**src/rtl/ltc_pkg.sv**
```systemverilog
// Shared encodings, sync word, parity positions and frame builder for the LTC transmit path.
// Pure declarations: no latency and no backpressure of its own.
package ltc_pkg;
    localparam logic [1:0]  FR_24 = 2'b00;
    localparam logic [1:0]  FR_25 = 2'b01;
    localparam logic [1:0]  FR_30 = 2'b11;
    localparam logic [15:0] SYNC_WORD = 16'b0011111111111101;
    localparam int          PAR_POS_2430 = 27;
    localparam int          PAR_POS_25 = 59;
    localparam logic [6:0]  LAST_BIT = 7'd79;

    typedef enum logic {IDLE, RUN} state_t;

    // Sync word is written MSB-first but bit 64 is sent first, hence the reversal.
    function automatic logic [79:0] build_frame(input logic [63:0] data, input logic [1:0] fr);
        logic [63:0] d;
        logic [15:0] sync_rev;
        d = data;
        if (fr == FR_24 || fr == FR_30) begin
            d[PAR_POS_2430] = 1'b0;
            d[PAR_POS_2430] = ~^d;
        end else begin
            d[PAR_POS_25] = 1'b0;
            d[PAR_POS_25] = ~^d;
        end
        for (int i = 0; i < 16; i++) begin
            sync_rev[i] = SYNC_WORD[15-i];
        end
        return {sync_rev, d};
    endfunction
endpackage

```
**src/rtl/ltc_bmc_encoder.sv**
```systemverilog
// Biphase-mark line driver: toggles at every bit start and mid-bit for ones.
// Latency: output changes on the edge after a tick; no backpressure.
module ltc_bmc_encoder (
    input  logic clk,
    input  logic reset_n,
    input  logic bit_tick,
    input  logic mid_tick,
    input  logic bit_val,
    output logic ltc_out
);
    always_ff @(posedge clk) begin
        if (!reset_n) begin
            ltc_out <= 1'b0;
        end else if (bit_tick || (mid_tick && bit_val)) begin
            ltc_out <= ~ltc_out;
        end
    end
endmodule

```
**src/rtl/ltc_tx_sequencer.sv**
```systemverilog
// LTC frame scheduler: one-entry shadow buffer, parity/sync insertion, half-bit timing.
// Latency: frame loads one edge after the shadow fills in IDLE; backpressure via frame_ready while shadow full.
module ltc_tx_sequencer
    import ltc_pkg::*;
#(
    parameter int HB_24 = 3125,
    parameter int HB_25 = 3000,
    parameter int HB_30 = 2500
) (
    input  logic        clk,
    input  logic        reset_n,
    input  logic        en,
    input  logic [1:0]  framerate,
    input  logic [63:0] frame_data,
    input  logic        frame_valid,
    output logic        frame_ready,
    output logic        frame_start,
    output logic [6:0]  bit_index,
    output logic        busy,
    output logic        underrun,
    input  logic        underrun_clr,
    output logic        ltc_out
);
    state_t      state, state_nxt;
    logic        shadow_full;
    logic [63:0] shadow_dat;
    logic [63:0] last_dat;
    logic [63:0] load_dat;
    logic [79:0] shreg;
    logic [1:0]  rate_lat;
    logic [15:0] hb_cnt;
    logic        half;
    logic [6:0]  bit_idx;
    logic        frame_start_q;
    logic        underrun_q;
    logic        hb_last;
    logic        mid_tick, bit_wrap, frame_end, load, retx, bit_tick;

    function automatic logic [15:0] hb_of(input logic [1:0] fr);
        case (fr)
            FR_24:   return 16'(HB_24);
            FR_30:   return 16'(HB_30);
            default: return 16'(HB_25);
        endcase
    endfunction

    assign hb_last     = (hb_cnt == hb_of(rate_lat) - 16'd1);
    assign load_dat    = shadow_full ? shadow_dat : last_dat;
    assign frame_ready = ~shadow_full;
    assign frame_start = frame_start_q;
    assign bit_index   = bit_idx;
    assign underrun    = underrun_q;

    always_ff @(posedge clk) begin
        if (!reset_n) begin
            state <= IDLE;
        end else begin
            state <= state_nxt;
        end
    end

    always_comb begin
        state_nxt = state;
        case (state)
            IDLE:    if (en && shadow_full) state_nxt = RUN;
            RUN:     if (frame_end && !en)  state_nxt = IDLE;
            default: state_nxt = IDLE;
        endcase
    end

    always_comb begin
        busy      = (state == RUN);
        mid_tick  = busy && hb_last && !half;
        bit_wrap  = busy && hb_last && half;
        frame_end = bit_wrap && (bit_idx == LAST_BIT);
        load      = (state == IDLE && en && shadow_full) || (frame_end && en);
        retx      = frame_end && en && !shadow_full;
        bit_tick  = load || (bit_wrap && bit_idx != LAST_BIT);
    end

    always_ff @(posedge clk) begin
        if (!reset_n) begin
            shadow_full   <= 1'b0;
            shadow_dat    <= '0;
            last_dat      <= '0;
            shreg         <= '0;
            rate_lat      <= FR_24;
            hb_cnt        <= '0;
            half          <= 1'b0;
            bit_idx       <= '0;
            frame_start_q <= 1'b0;
            underrun_q    <= 1'b0;
        end else begin
            // A retransmit boundary may accept a fresh word in the same edge.
            if (frame_valid && !shadow_full) begin
                shadow_full <= 1'b1;
                shadow_dat  <= frame_data;
            end else if (load) begin
                shadow_full <= 1'b0;
            end
            frame_start_q <= load;
            if (load) begin
                shreg    <= build_frame(load_dat, framerate);
                last_dat <= load_dat;
                rate_lat <= framerate;
                hb_cnt   <= '0;
                half     <= 1'b0;
                bit_idx  <= '0;
            end else if (state == RUN) begin
                if (hb_last) begin
                    hb_cnt <= '0;
                    half   <= ~half;
                    if (half && bit_idx != LAST_BIT) begin
                        bit_idx <= bit_idx + 7'd1;
                        shreg   <= {1'b0, shreg[79:1]};
                    end
                end else begin
                    hb_cnt <= hb_cnt + 16'd1;
                end
            end
            if (retx) begin
                underrun_q <= 1'b1;
            end else if (underrun_clr) begin
                underrun_q <= 1'b0;
            end
        end
    end

    ltc_bmc_encoder u_bmc (
        .clk      (clk),
        .reset_n  (reset_n),
        .bit_tick (bit_tick),
        .mid_tick (mid_tick),
        .bit_val  (shreg[0]),
        .ltc_out  (ltc_out)
    );
endmodule

```
**config.mk**
```make
export PLATFORM = ihp-sg13g2
export DESIGN_NAME = ltc_tx_sequencer
export DESIGN_NICKNAME = d
export VERILOG_FILES = /design/src/rtl/ltc_pkg.sv /design/src/rtl/ltc_bmc_encoder.sv /design/src/rtl/ltc_tx_sequencer.sv
export SDC_FILE = /design/constraint.sdc
export NUM_CORES = 1
export LEC_CHECK = 0
export ABC_AREA = 1
export BUFFER_PORTS_ARGS = -buffer_cell sg13g2_buf_4
export CAP_MARGIN = 30
export CORE_ASPECT_RATIO = 0.7
export CORE_MARGIN = 35
export CORE_UTILIZATION = 60
export CTS_CLUSTER_SIZE = 4
export DETAILED_ROUTE_END_ITERATION = 16
export MAX_ROUTING_LAYER = Metal4
export PLACE_DENSITY = 0.81
export SYNTH_ARGS = -nofsm -noshare
export SYNTH_HDL_FRONTEND = slang
export SYNTH_SLANG_ARGS = --single-unit
export TNS_END_PERCENT = 5
```
**constraint.sdc**
```tcl
create_clock -name clk -period 2.2 [get_ports clk]
set_clock_uncertainty 0.15 [all_clocks]
set_input_delay 0.22 -clock clk [delete_from_list [all_inputs] [get_ports clk]]
set_output_delay 0.22 -clock clk [all_outputs]
set_load 0.05 [all_outputs]
```
==> results of run 1 <==
[power by group]
group,switching [mW],total (mW),internal [mW]
registers,0.0772,6.18,6.10
logic,0.815,1.35,0.532
clock network,1.87,7.16,5.29
[worst max path at each step]
stage,from,to,slack [ns],cells after the start
final,hb_cnt[5],last_dat[23],0.08,13
after global routing,shadow_full,shreg[59],-0.06,19
after CTS,shadow_full,shreg[59],0.00004,17
after detailed placement,shadow_full,shreg[59],0.02,19
after global placement,shadow_full,shreg[27],0.1,16
after floorplan,busy,shreg[56],0.41,12
[metal layers]
metal   vias to the layer above  part of all wire
Metal5                        -                 0
Metal4                        0             0.049
Metal3                      427              0.44
Metal2                     5593              0.51
Metal1                     6399                 -
[state kept, by name, summed over array words and instances (netlist names)]
signal,count
busy,1
shadow_dat,64
hb_cnt,16
shreg,80
underrun,1
last_dat,64
u_bmc.ltc_out,1
frame_start,1
half,1
shadow_full,1
bit_index,7
rate_lat,2
[synth_stat cells, types with 7 or more instances]
| master | count | area [um2] |
|---|---|---|
| o21ai_1 | 120 | 1089 |
| xnor2_1 | 65 | 943.5 |
| buf_1 | 47 | 341.1 |
| a221oi_1 | 57 | 827.4 |
| nor3_1 | 27 | 244.9 |
| nand4_1 | 7 | 76.20 |
| nand3_1 | 11 | 99.79 |
| a21oi_1 | 130 | 1179 |
| nand2b_1 | 11 | 99.79 |
| buf_8 | 18 | 424.6 |
| xor2_1 | 11 | 159.7 |
| nand2_2 | 65 | 707.6 |
| a22oi_1 | 8 | 86.79 |
| nor2_1 | 139 | 1009 |
| buf_2 | 22 | 199.6 |
| nand2_1 | 477 | 3462 |
| dfrbpq_1 | 239 | 11710 |
| inv_1 | 186 | 1012 |
[per-stage QoR]
step                area (um2)    util  hold WS [ns]  setup TNS (ns)  worst slack, ns
floorplan                26150       -        0.1187               0           0.4122
global placement         27260  0.6961        0.1330               0          0.09823
detailed placement       27260  0.6961        0.1365               0          0.02285
CTS                      32080  0.8190        0.1154               0       0.00004130
global route             32280  0.8242        0.1461         -0.6214         -0.06253
finish                   32280  0.8242        0.1418               0          0.08063
[tightest hold or removal path: cells and delay by family, from the launching register on]
| kind | cells | cell delay [ns] |
|---|---|---|
| AOI/OAI and AO/OA | 1 | 0.04 |
| DFF | 1 | 0.18 |
| and+or+nand+nor | 1 | 0.04 |
[layout make-up]
type                       count  area [um2]  share of cell area
clock buffer                  81        3652              0.1131
clock inverter                 1       5.443           0.0001686
inverter                     197        1129             0.03496
multi-input combinational   1151       10320              0.3196
sequential                   239       11710              0.3629
tie                          239        1735             0.05373
timing repair buffer         313        3729              0.1155
[cell families (layout without fill, tap and decap cells)]
logic type | count (synthesis) | count (layout) | synth area share
buf+inv | 294 | 592 | 0.09927
flops | 239 | 239 | 0.4795
compound gates | 316 | 316 | 0.1309
simple gates | 759 | 759 | 0.2448
other cells | 1 | 239 | 0.0002972
xor+xnor | 76 | 76 | 0.04518
[what timing repair did]
item                                    4_1_cts  5_1_grt
hold buffers                                 70        0
endpoints found under the hold margin        69        0
pin swaps                                     0       16
resized for setup                             5       40
endpoints found under the setup margin        3       78
setup buffers                                 0        8
==> impl_results.md, run 1 <==
- Max Cap Viol: 0
- Metal2 GRT Util: 0.2220
- CP Cell Sequence: inv_1, nand4_1, o21ai_1, nand4_1, nor3_2, nand3b_1, nand2_2, buf_1, nor2_2, inv_4, buf_2, buf_4, o21ai_1
- Layout Cells excl Fill: 2221
- R2R Path Start: hb_cnt[5]
- Hold depth: 2
- Final RePlAce weighted congestion: 0.6711
- Final Hold Fails: 0
- Metal3 WL post-DR: 23660 um
- Register area share after synthesis: 0.4795
- Crit start category: flop
- DIE WIDTH: 311.1 um
- Dominant synthesized flop cell: dfrbpq_1
- GRT Residual Overflow: 0
- DRC viols: 0
- WL Metal2: 27100 um
- Crit path required time: 2.31 ns
- Boundary Pins: 83
- RSZ-0062 raised after global routing: true
- Setup Crit Path Kind: flop to flop
- Die area: 74290 um2
- Max-fanout violation count: 1
- Fin crit share: 0.9634
- Most frequent cells in the layout: nand2_1 (469), tiehi (239), dfrbpq_1 (236), inv_1 (187), nor2_1 (139)
- H-tree levels: 4
- Worst Max-Slew Pin Slew: 0.2541 ns
- Nets: 2289
- Max Clk Rate: 0.4718 GHz
- P per Cell Area: 455.0 nW/um2
- Metal3 global-route usage: 0.1488
- Root buffer cell: buf_8
- Critical path's slowest cell: dfrbpq_1
- Maximum clock insertion buffer count: 3
- Slew Limit Headroom: 0.8987
- Post-Place Cells: 2061
- Antenna violation net count after detailed routing: 0
- RR Endpoint: last_dat[23]
- Worst r2r path cells: 13
- Status: finished, violations left
- Worst-path maximum fanout: 8
- Vias in the first global route: 12.74k
- Clock sink count: 239
- Setup violators final: 0
- Failing checks: fanout limit
- Share of cells above drive strength 1: 0.1396
- Worst min path class: flop to flop
- Arrival @ worst endpoint: 2.23 ns
- Minimum clock period after layout: 2.119 ns
- Netlist area before placement: 24420 um2
- Initial Utilization: 0.6235
- Mapped Avg Cell Area: 14.49 um2
- Yosys reg bits: 239
- DR WL/cell: 24.04 um
- Top delay family on crit path: simple AND/OR/NAND/NOR gates
- Syn Inst Count: 1685
- First-pass GRT wire length: 83540 um
- VDD IR max: 0.01263 V
- Metal4 wire length: 2625 um
- Total track usage: 0.1263
- Total iterations of the first detailed-routing run: 5
- TritonCTS clock tree: done
- LEAKAGE: 720.8 nW
- Core ar.: 39170 um2
- Metal4 Use GR: 0.002367
- Buf/Inv on CP: 5
- Worst skew pair latency: 0.39 ns
- Commonest non-fill, non-tap cell in the layout: nand2_1
- Worst path max stage delay: 0.19 ns
- Area Overhead vs Synth: 32.20%
- Crit end category: flop
- Row count: 43
- Busiest grt layer: Metal2
- Routed wire length: 53380 um
- Initial DRC Count: 735
- Tapcells: 0
- Vias/cell: 5.592
- CTS Buf Count: 77
- Vias: 12.42k
- Number of fill cells: 1404
- Largest net degree at the start of global routing: 17
- HP Start: last_dat[59]
- YS warnings: 1
- Total power: 14.69 mW
- # diodes: 0
- End of the worst hold path: last_dat[59]
- R2R Setup Slk: 0.08 ns
- Cell variety after synth: 34
- Count of port buffers added during placement: 82
- Final Slew Violations: 0
- Initial antenna violation count: 0
- Detail Placement HPWL: 37730 um
- Chip height: 238.8 um
- Clock slew at reported path FFs: 0.02 ns
Note: power is estimated with default switching activity, not from simulation.
==> run 2, diff against run 1 <==
--- a/config.mk
+++ b/config.mk
@@ -14,7 +14,7 @@
 export CTS_CLUSTER_SIZE = 4
 export DETAILED_ROUTE_END_ITERATION = 16
 export MAX_ROUTING_LAYER = Metal4
-export PLACE_DENSITY = 0.81
+export PLACE_DENSITY_LB_ADDON = 0.3
 export SYNTH_ARGS = -nofsm -noshare
 export SYNTH_HDL_FRONTEND = slang
 export SYNTH_SLANG_ARGS = --single-unit
==> constraint.sdc (replaced) <==
create_clock -name clk -period 2.74 [get_ports clk]
set_clock_uncertainty 0.15 [all_clocks]
set_input_delay 0.274 -clock clk [delete_from_list [all_inputs] [get_ports clk]]
set_output_delay 0.274 -clock clk [all_outputs]
set_load 0.05 [all_outputs]
==> run 2 against run 1 <==
Against the previous run:
- utilization decreased by 1.1 points
- hold slack lost 0.073 ns
- largest power group unchanged
- clock-buffer cell count did not move
- critical path depth is 6 higher
- power decreased by 20%
- combinational power down 24%
- register-to-register slack improved by 0.23 ns
- worst setup slack improved by 0.23 ns
- cell count down 0.90%
- global-route usage shrank 0.13 points
- the flow still finishes with violations (fanout limit)
- non-clock buffer count down 20
- final area down 1.3%
==> impl_results.md, run 2 (synthesis gave the netlist of run 1 again) <==
- Status: finished, violations left
- Failing checks: fanout limit
- Max-fanout violation count: 1 (unchanged)
- Arrival @ worst endpoint: 2.54 ns (+0.31 ns)
- TritonCTS clock tree: done
- Minimum clock period after layout: 2.433 ns (+0.3138 ns)
- Worst min path class: primary input to flop
- Die area: 74290 um2 (unchanged)
- Max Cap Viol: 0 (unchanged)
- Vias/cell: 5.623 (+0.56%)
- Total power: 11.72 mW (-20%)
- Commonest non-fill, non-tap cell in the layout: nand2_1
- Total iterations of the first detailed-routing run: 5 (unchanged)
- Chip height: 238.8 um (unchanged)
- Root buffer cell: buf_8
- Final Hold Fails: 0 (unchanged)
- Row count: 43 (unchanged)
- Initial antenna violation count: 0 (unchanged)
- Slew Limit Headroom: 0.8739 (-0.02480)
- Cell area after layout: 31850 um2 (-1.3%)
- Reg with most FFs: shreg
- Core ar.: 39170 um2 (unchanged)
- Crit start category: flop
- Largest net degree at the start of global routing: 17 (unchanged)
- Crit end category: flop
- Maximum clock insertion buffer count: 3 (unchanged)
- Boundary Pins: 83 (unchanged)
- Hold depth: 4 (+2)
- Nets: 2269 (-0.87%)
- CTS Buf Count: 77 (unchanged)
- Largest registers: shreg (80), last_dat (64), shadow_dat (64)
- Final Slew Violations: 0 (unchanged)
- VDD IR max: 0.007804 V (-38%)
- P per Cell Area: 368.0 nW/um2 (-19%)
- HP Start: reset_n
- First-pass GRT wire length: 83090 um (-0.54%)
- Initial Utilization: 0.6235 (unchanged)
- Detail Placement HPWL: 37260 um (-1.2%)
- LEAKAGE: 734.0 nW (+1.8%)
- Setup violators final: 0 (unchanged)
- Worst Max-Slew Pin Slew: 0.3163 ns (+0.06217 ns)
- Clock sink count: 239 (unchanged)
- Routed wire length: 51900 um (-2.8%)
- Final RePlAce weighted congestion: 0.6654 (-0.85%)
- Worst skew pair latency: 0.39 ns (about the same)
- Initial DRC Count: 694 (-5.6%)
- Vias in the first global route: 12.76k (+0.16%)
- Max Clk Rate: 0.4110 GHz (-13%)
- DR WL/cell: 23.58 um (-1.9%)
- H-tree levels: 4 (unchanged)
- Post-Route Hold Slack: 0.06891 ns (-0.07285 ns)
- R2R Path Start: shadow_full
- Tapcells: 0 (unchanged)
- End of the worst hold path: last_dat[36]
- RSZ-0062 raised after global routing: false
- Vias: 12.38k (-0.35%)
- Most frequent cells in the layout: nand2_1 (477), dfrbpq_1 (239), tiehi (239), inv_1 (187), buf_1 (143)
- DIE WIDTH: 311.1 um (unchanged)
- Area Overhead vs Synth: 30.42%
- Setup bufs post-CTS: 0 (unchanged)
- Setup Crit Path Kind: flop to flop
- Max reg flops: 80 (unchanged)
- Count of port buffers added during placement: 82 (unchanged)
- DRC viols: 0 (unchanged)
- Antenna violation net count after detailed routing: 0 (unchanged)
- Worst-path maximum fanout: 8 (unchanged)
- Crit path required time: 2.85 ns (+0.54 ns)
- Number of fill cells: 1427 (+1.6%)
- Total track usage: 0.1250 (-0.001299)
- RR Endpoint: shreg[27]
- # diodes: 0 (unchanged)
- Fin crit share: 0.8880 (-0.07533)
- GRT Residual Overflow: 0 (unchanged)
- R2R Setup Slk: 0.31 ns (+0.23 ns)
- Share of cells above drive strength 1: 0.1140 (-0.02554)
- Placed cell area: 27080 um2 (-0.67%)
- Worst r2r path cells: 19 (+6)
- Setup tns final: 0 ns (unchanged)
- Clock slew at reported path FFs: 0.02 ns (about the same)
## run 2: critical path, stage by stage, from the launching register on
cell and delay, ns:
dfrbpq_1 0.33, buf_1 0.18, buf_1 0.16, buf_1 0.17
nand2_1 0.10, nand2_1 0.08, xnor2_1 0.18, xor2_1 0.18
nand2_1 0.11, nand2_2 0.06, nand2_1 0.07, nand2_2 0.05
nand2_1 0.06, nand2_1 0.05, nand2_1 0.06, nand2_2 0.08
nand2_2 0.06, nand2_1 0.05, nand2_2 0.06, a21oi_2 0.06
## run 2: worst max path at each step
| stage | startpoint | endpoint | slack (ns) | depth (start not counted) |
|---|---|---|---|---|
| after CTS | shadow_full | shreg[27] | 0.39 | 18 |
| after detailed placement | shadow_full | shreg[27] | 0.39 | 16 |
| after global placement | shadow_full | shreg[27] | 0.44 | 16 |
| after floorplan | busy | shreg[56] | 0.95 | 12 |
| after global routing | shadow_full | shreg[27] | 0.15 | 18 |
| final | shadow_full | shreg[27] | 0.31 | 19 |
## run 2: through the flow
step	setup WS [ns]	instances	util
after floorplan	0.9522	1923	-
after global placement	0.4359	2051	0.6914
after detailed placement	0.3860	2051	0.6914
after CTS	0.3927	2201	0.8131
after global routing	0.1504	2201	0.8131
final	0.3068	2201	0.8131
## run 2: layer usage
layer	wire length, um	up-vias	track usage
Metal5	0	-	-
Metal4	1941	0	0.0006763
Metal3	23520	390	0.1498
Metal1	-	6351	-
Metal2	26440	5635	0.2183
## run 2: what timing repair did
item,in CTS,in global routing
endpoints found under the hold margin,68,0
resized for setup,0,0
endpoints found under the setup margin,0,0
hold buffers,68,0
## run 2: where the power goes
| group | internal (mW) | switching [mW] |
|---|---|---|
| registers | 4.90 | 0.0619 |
| clock network | 4.25 | 1.49 |
| logic | 0.390 | 0.630 |
| total | 9.54 | 2.18 |
## run 2: final cells by class
cell class,instances,area (um2),area share
Clock buffer,81,3652,0.1147
Inverter,197,1129,0.03544
Clock inverter,1,5.443,0.0001709
Timing Repair Buffer,293,3339,0.1048
Tie cell,239,1735,0.05447
Sequential cell,239,11710,0.3677
Multi-Input combinational cell,1151,10280,0.3228
==> run 3, diff against run 2 <==
--- a/config.mk
+++ b/config.mk
@@ -8,9 +8,9 @@
 export ABC_AREA = 1
 export BUFFER_PORTS_ARGS = -buffer_cell sg13g2_buf_4
 export CAP_MARGIN = 30
-export CORE_ASPECT_RATIO = 0.7
 export CORE_MARGIN = 35
 export CORE_UTILIZATION = 60
+export CTS_CLUSTER_DIAMETER = 200
 export CTS_CLUSTER_SIZE = 4
 export DETAILED_ROUTE_END_ITERATION = 16
 export MAX_ROUTING_LAYER = Metal4
==> run 3 against run 2 <==
Against the previous run:
- the flow still finishes with violations (fanout limit)
- via count rose by 0.45%
- clock-buffer cell count did not move
- maximum frequency increased by 2.6%
- sequential power about the same
- die area decreased by 0.61%
- utilization decreased by 0.95 points
- worst setup slack improved by 0.062 ns
- non-clock buffer count down 3
==> impl_results.md, run 3 (synthesis gave the netlist of run 1 again) <==
- Count of port buffers added during placement: 82 (unchanged)
- Crit path top cell by count: nand2_1
- Minimum clock period after layout: 2.371 ns (-0.06232 ns)
- Total power: 11.69 mW (-0.28%)
- Total track usage: 0.1230 (-0.002070)
- Setup violators final: 0 (unchanged)
- Detail Placement HPWL: 35530 um (-4.7%)
- P per Cell Area: 367.0 nW/um2 (-0.28%)
- Final setup margin: 0.3692 ns (+0.06233 ns)
- Crit end category: flop
- Setup tns final: 0 ns (unchanged)
- Vias: 12.43k (+0.45%)
- Final RePlAce weighted congestion: 0.6241 (-6.2%)
- Area Overhead vs Synth: 30.42% (unchanged)
- Row count: 52 (+21%)
- Tapcells: 0 (unchanged)
- Critical path's slowest cell: dfrbpq_1
- Max Cap Viol: 0 (unchanged)
- Initial antenna violation count: 0 (unchanged)
- Crit start category: flop
- Commonest non-fill, non-tap cell in the layout: nand2_1
- VDD IR max: 0.02152 V (+180%)
- Setup Crit Path Kind: flop to flop
- Initial DRC Count: 832 (+20%)
- GRT Residual Overflow: 0 (unchanged)
- Chip height: 271.7 um (+14%)
- Nets: 2266 (-0.13%)
- Largest net degree at the start of global routing: 17 (unchanged)
- CP Cell Sequence: buf_1, buf_1, buf_1, buf_1, nand2_1, nand2_1, xnor2_1, nand2_1, nand2_1, nand2_1, nand2_2, nand2_1, nand2_2, nand2_1, nand2_1, nand2_1, nand2_2, a21oi_1, nand2_2, a21oi_2
- Clock sink count: 239 (unchanged)
- Post-Route Utilization: 0.8037 (-0.009457)
- Buf/Inv on CP: 4 (+1)
- Post-CTS sizing: 0 (unchanged)
- Slew Limit Headroom: 0.7735 (-0.1004)
- Routed wire length: 50240 um (-3.2%)
- Core ar.: 39630 um2 (+1.2%)
- Setup bufs post-CTS: 0 (unchanged)
- Fin crit share: 0.8653 (-0.02275)
- Max Clk Rate: 0.4218 GHz (+2.6%)
- DIE WIDTH: 271.7 um (-13%)
- Hold-fix buffers, CTS: 69 (+1.5%)
- DRC viols: 0 (unchanged)
- Worst min path class: flop to flop
- CTS Buf Count: 77 (unchanged)
- Reg with most FFs: shreg
- Post-Route Hold Slack: 0.1391 ns (+0.07023 ns)
- Clock slew at reported path FFs: 0.02 ns (about the same)
- TritonCTS clock tree: done
- Top delay family on crit path: simple AND/OR/NAND/NOR gates
- Final Slew Violations: 0 (unchanged)
- Place WS: 0.4283 ns (+0.04232 ns)
- Final Hold Fails: 0 (unchanged)
- Total iterations of the first detailed-routing run: 5 (unchanged)
- Boundary Pins: 83 (unchanged)
- Max-fanout violation count: 1 (unchanged)
- RSZ-0062 raised after global routing: false
- Die area: 73840 um2 (-0.61%)
- Status: finished, violations left
- Largest registers: shreg (80), last_dat (64), shadow_dat (64)
- First-pass GRT wire length: 79910 um (-3.8%)
- Crit path required time: 2.85 ns (about the same)
- Vias in the first global route: 12.28k (-3.8%)
- Most frequent cells in the layout: nand2_1 (477), dfrbpq_1 (239), tiehi (239), inv_1 (187), nor2_1 (139)
- Max reg flops: 80 (unchanged)
- Worst skew pair latency: 0.38 ns (about the same)
- Maximum clock insertion buffer count: 3 (unchanged)
- Worst path max stage delay: 0.30 ns (-0.03 ns)
- Antenna violation net count after detailed routing: 0 (unchanged)
- LEAKAGE: 766.8 nW (+4.5%)
- Root buffer cell: buf_8
- Initial Utilization: 0.6162 (-0.007251)
- Arrival @ worst endpoint: 2.48 ns (-0.06 ns)
- # diodes: 0 (unchanged)
- Worst-path maximum fanout: 7 (-1)
- Failing checks: fanout limit
- DR WL/cell: 22.86 um (-3.1%)
- Vias/cell: 5.656 (+0.59%)
- H-tree levels: 4 (unchanged)
- Worst Max-Slew Pin Slew: 0.5680 ns (+0.2517 ns)
- Share of cells above drive strength 1: 0.1174 (+0.003340)
-- run 3: layout make-up --
class                      count  area (um2)
timing repair buffer         290        3339
clock buffer                  81        3652
clock inverter                 1       5.443
sequential                   239       11710
fill                        1454        7780
tie                          239        1735
inverter                     197        1129
multi-input combinational   1151       10280
-- run 3: where the power goes --
part / switching (mW) / internal (mW)
Sequential: 0.0626 / 4.90
Combinational: 0.611 / 0.392
Clock: 1.47 / 4.25
-- run 3: stage by stage --
stage | cell area (um2) | cells
floorplan | 26150 | 1923
global placement | 27060 | 2047
detailed placement | 27060 | 2047
CTS | 31850 | 2198
global route | 31850 | 2198
finish | 31850 | 2198
-- run 3: final timing paths --
path	from	to	slack [ns]	depth (start not counted)
setup / recovery	shadow_full	shreg[27]	0.37	20
hold / removal	u_bmc.ltc_out	u_bmc.ltc_out	0.14	1
setup reg to reg	shadow_full	shreg[27]	0.37	20
hold reg to reg	u_bmc.ltc_out	u_bmc.ltc_out	0.14	1
-- run 3: layer usage --
metal   up-vias  wire length [um]  GRT usage
Metal2     5566             27060     0.2341
Metal1     6351                 -          -
Metal3      515             20120     0.1297
Metal4        0              3058   0.003358
Metal5        -                 0          -
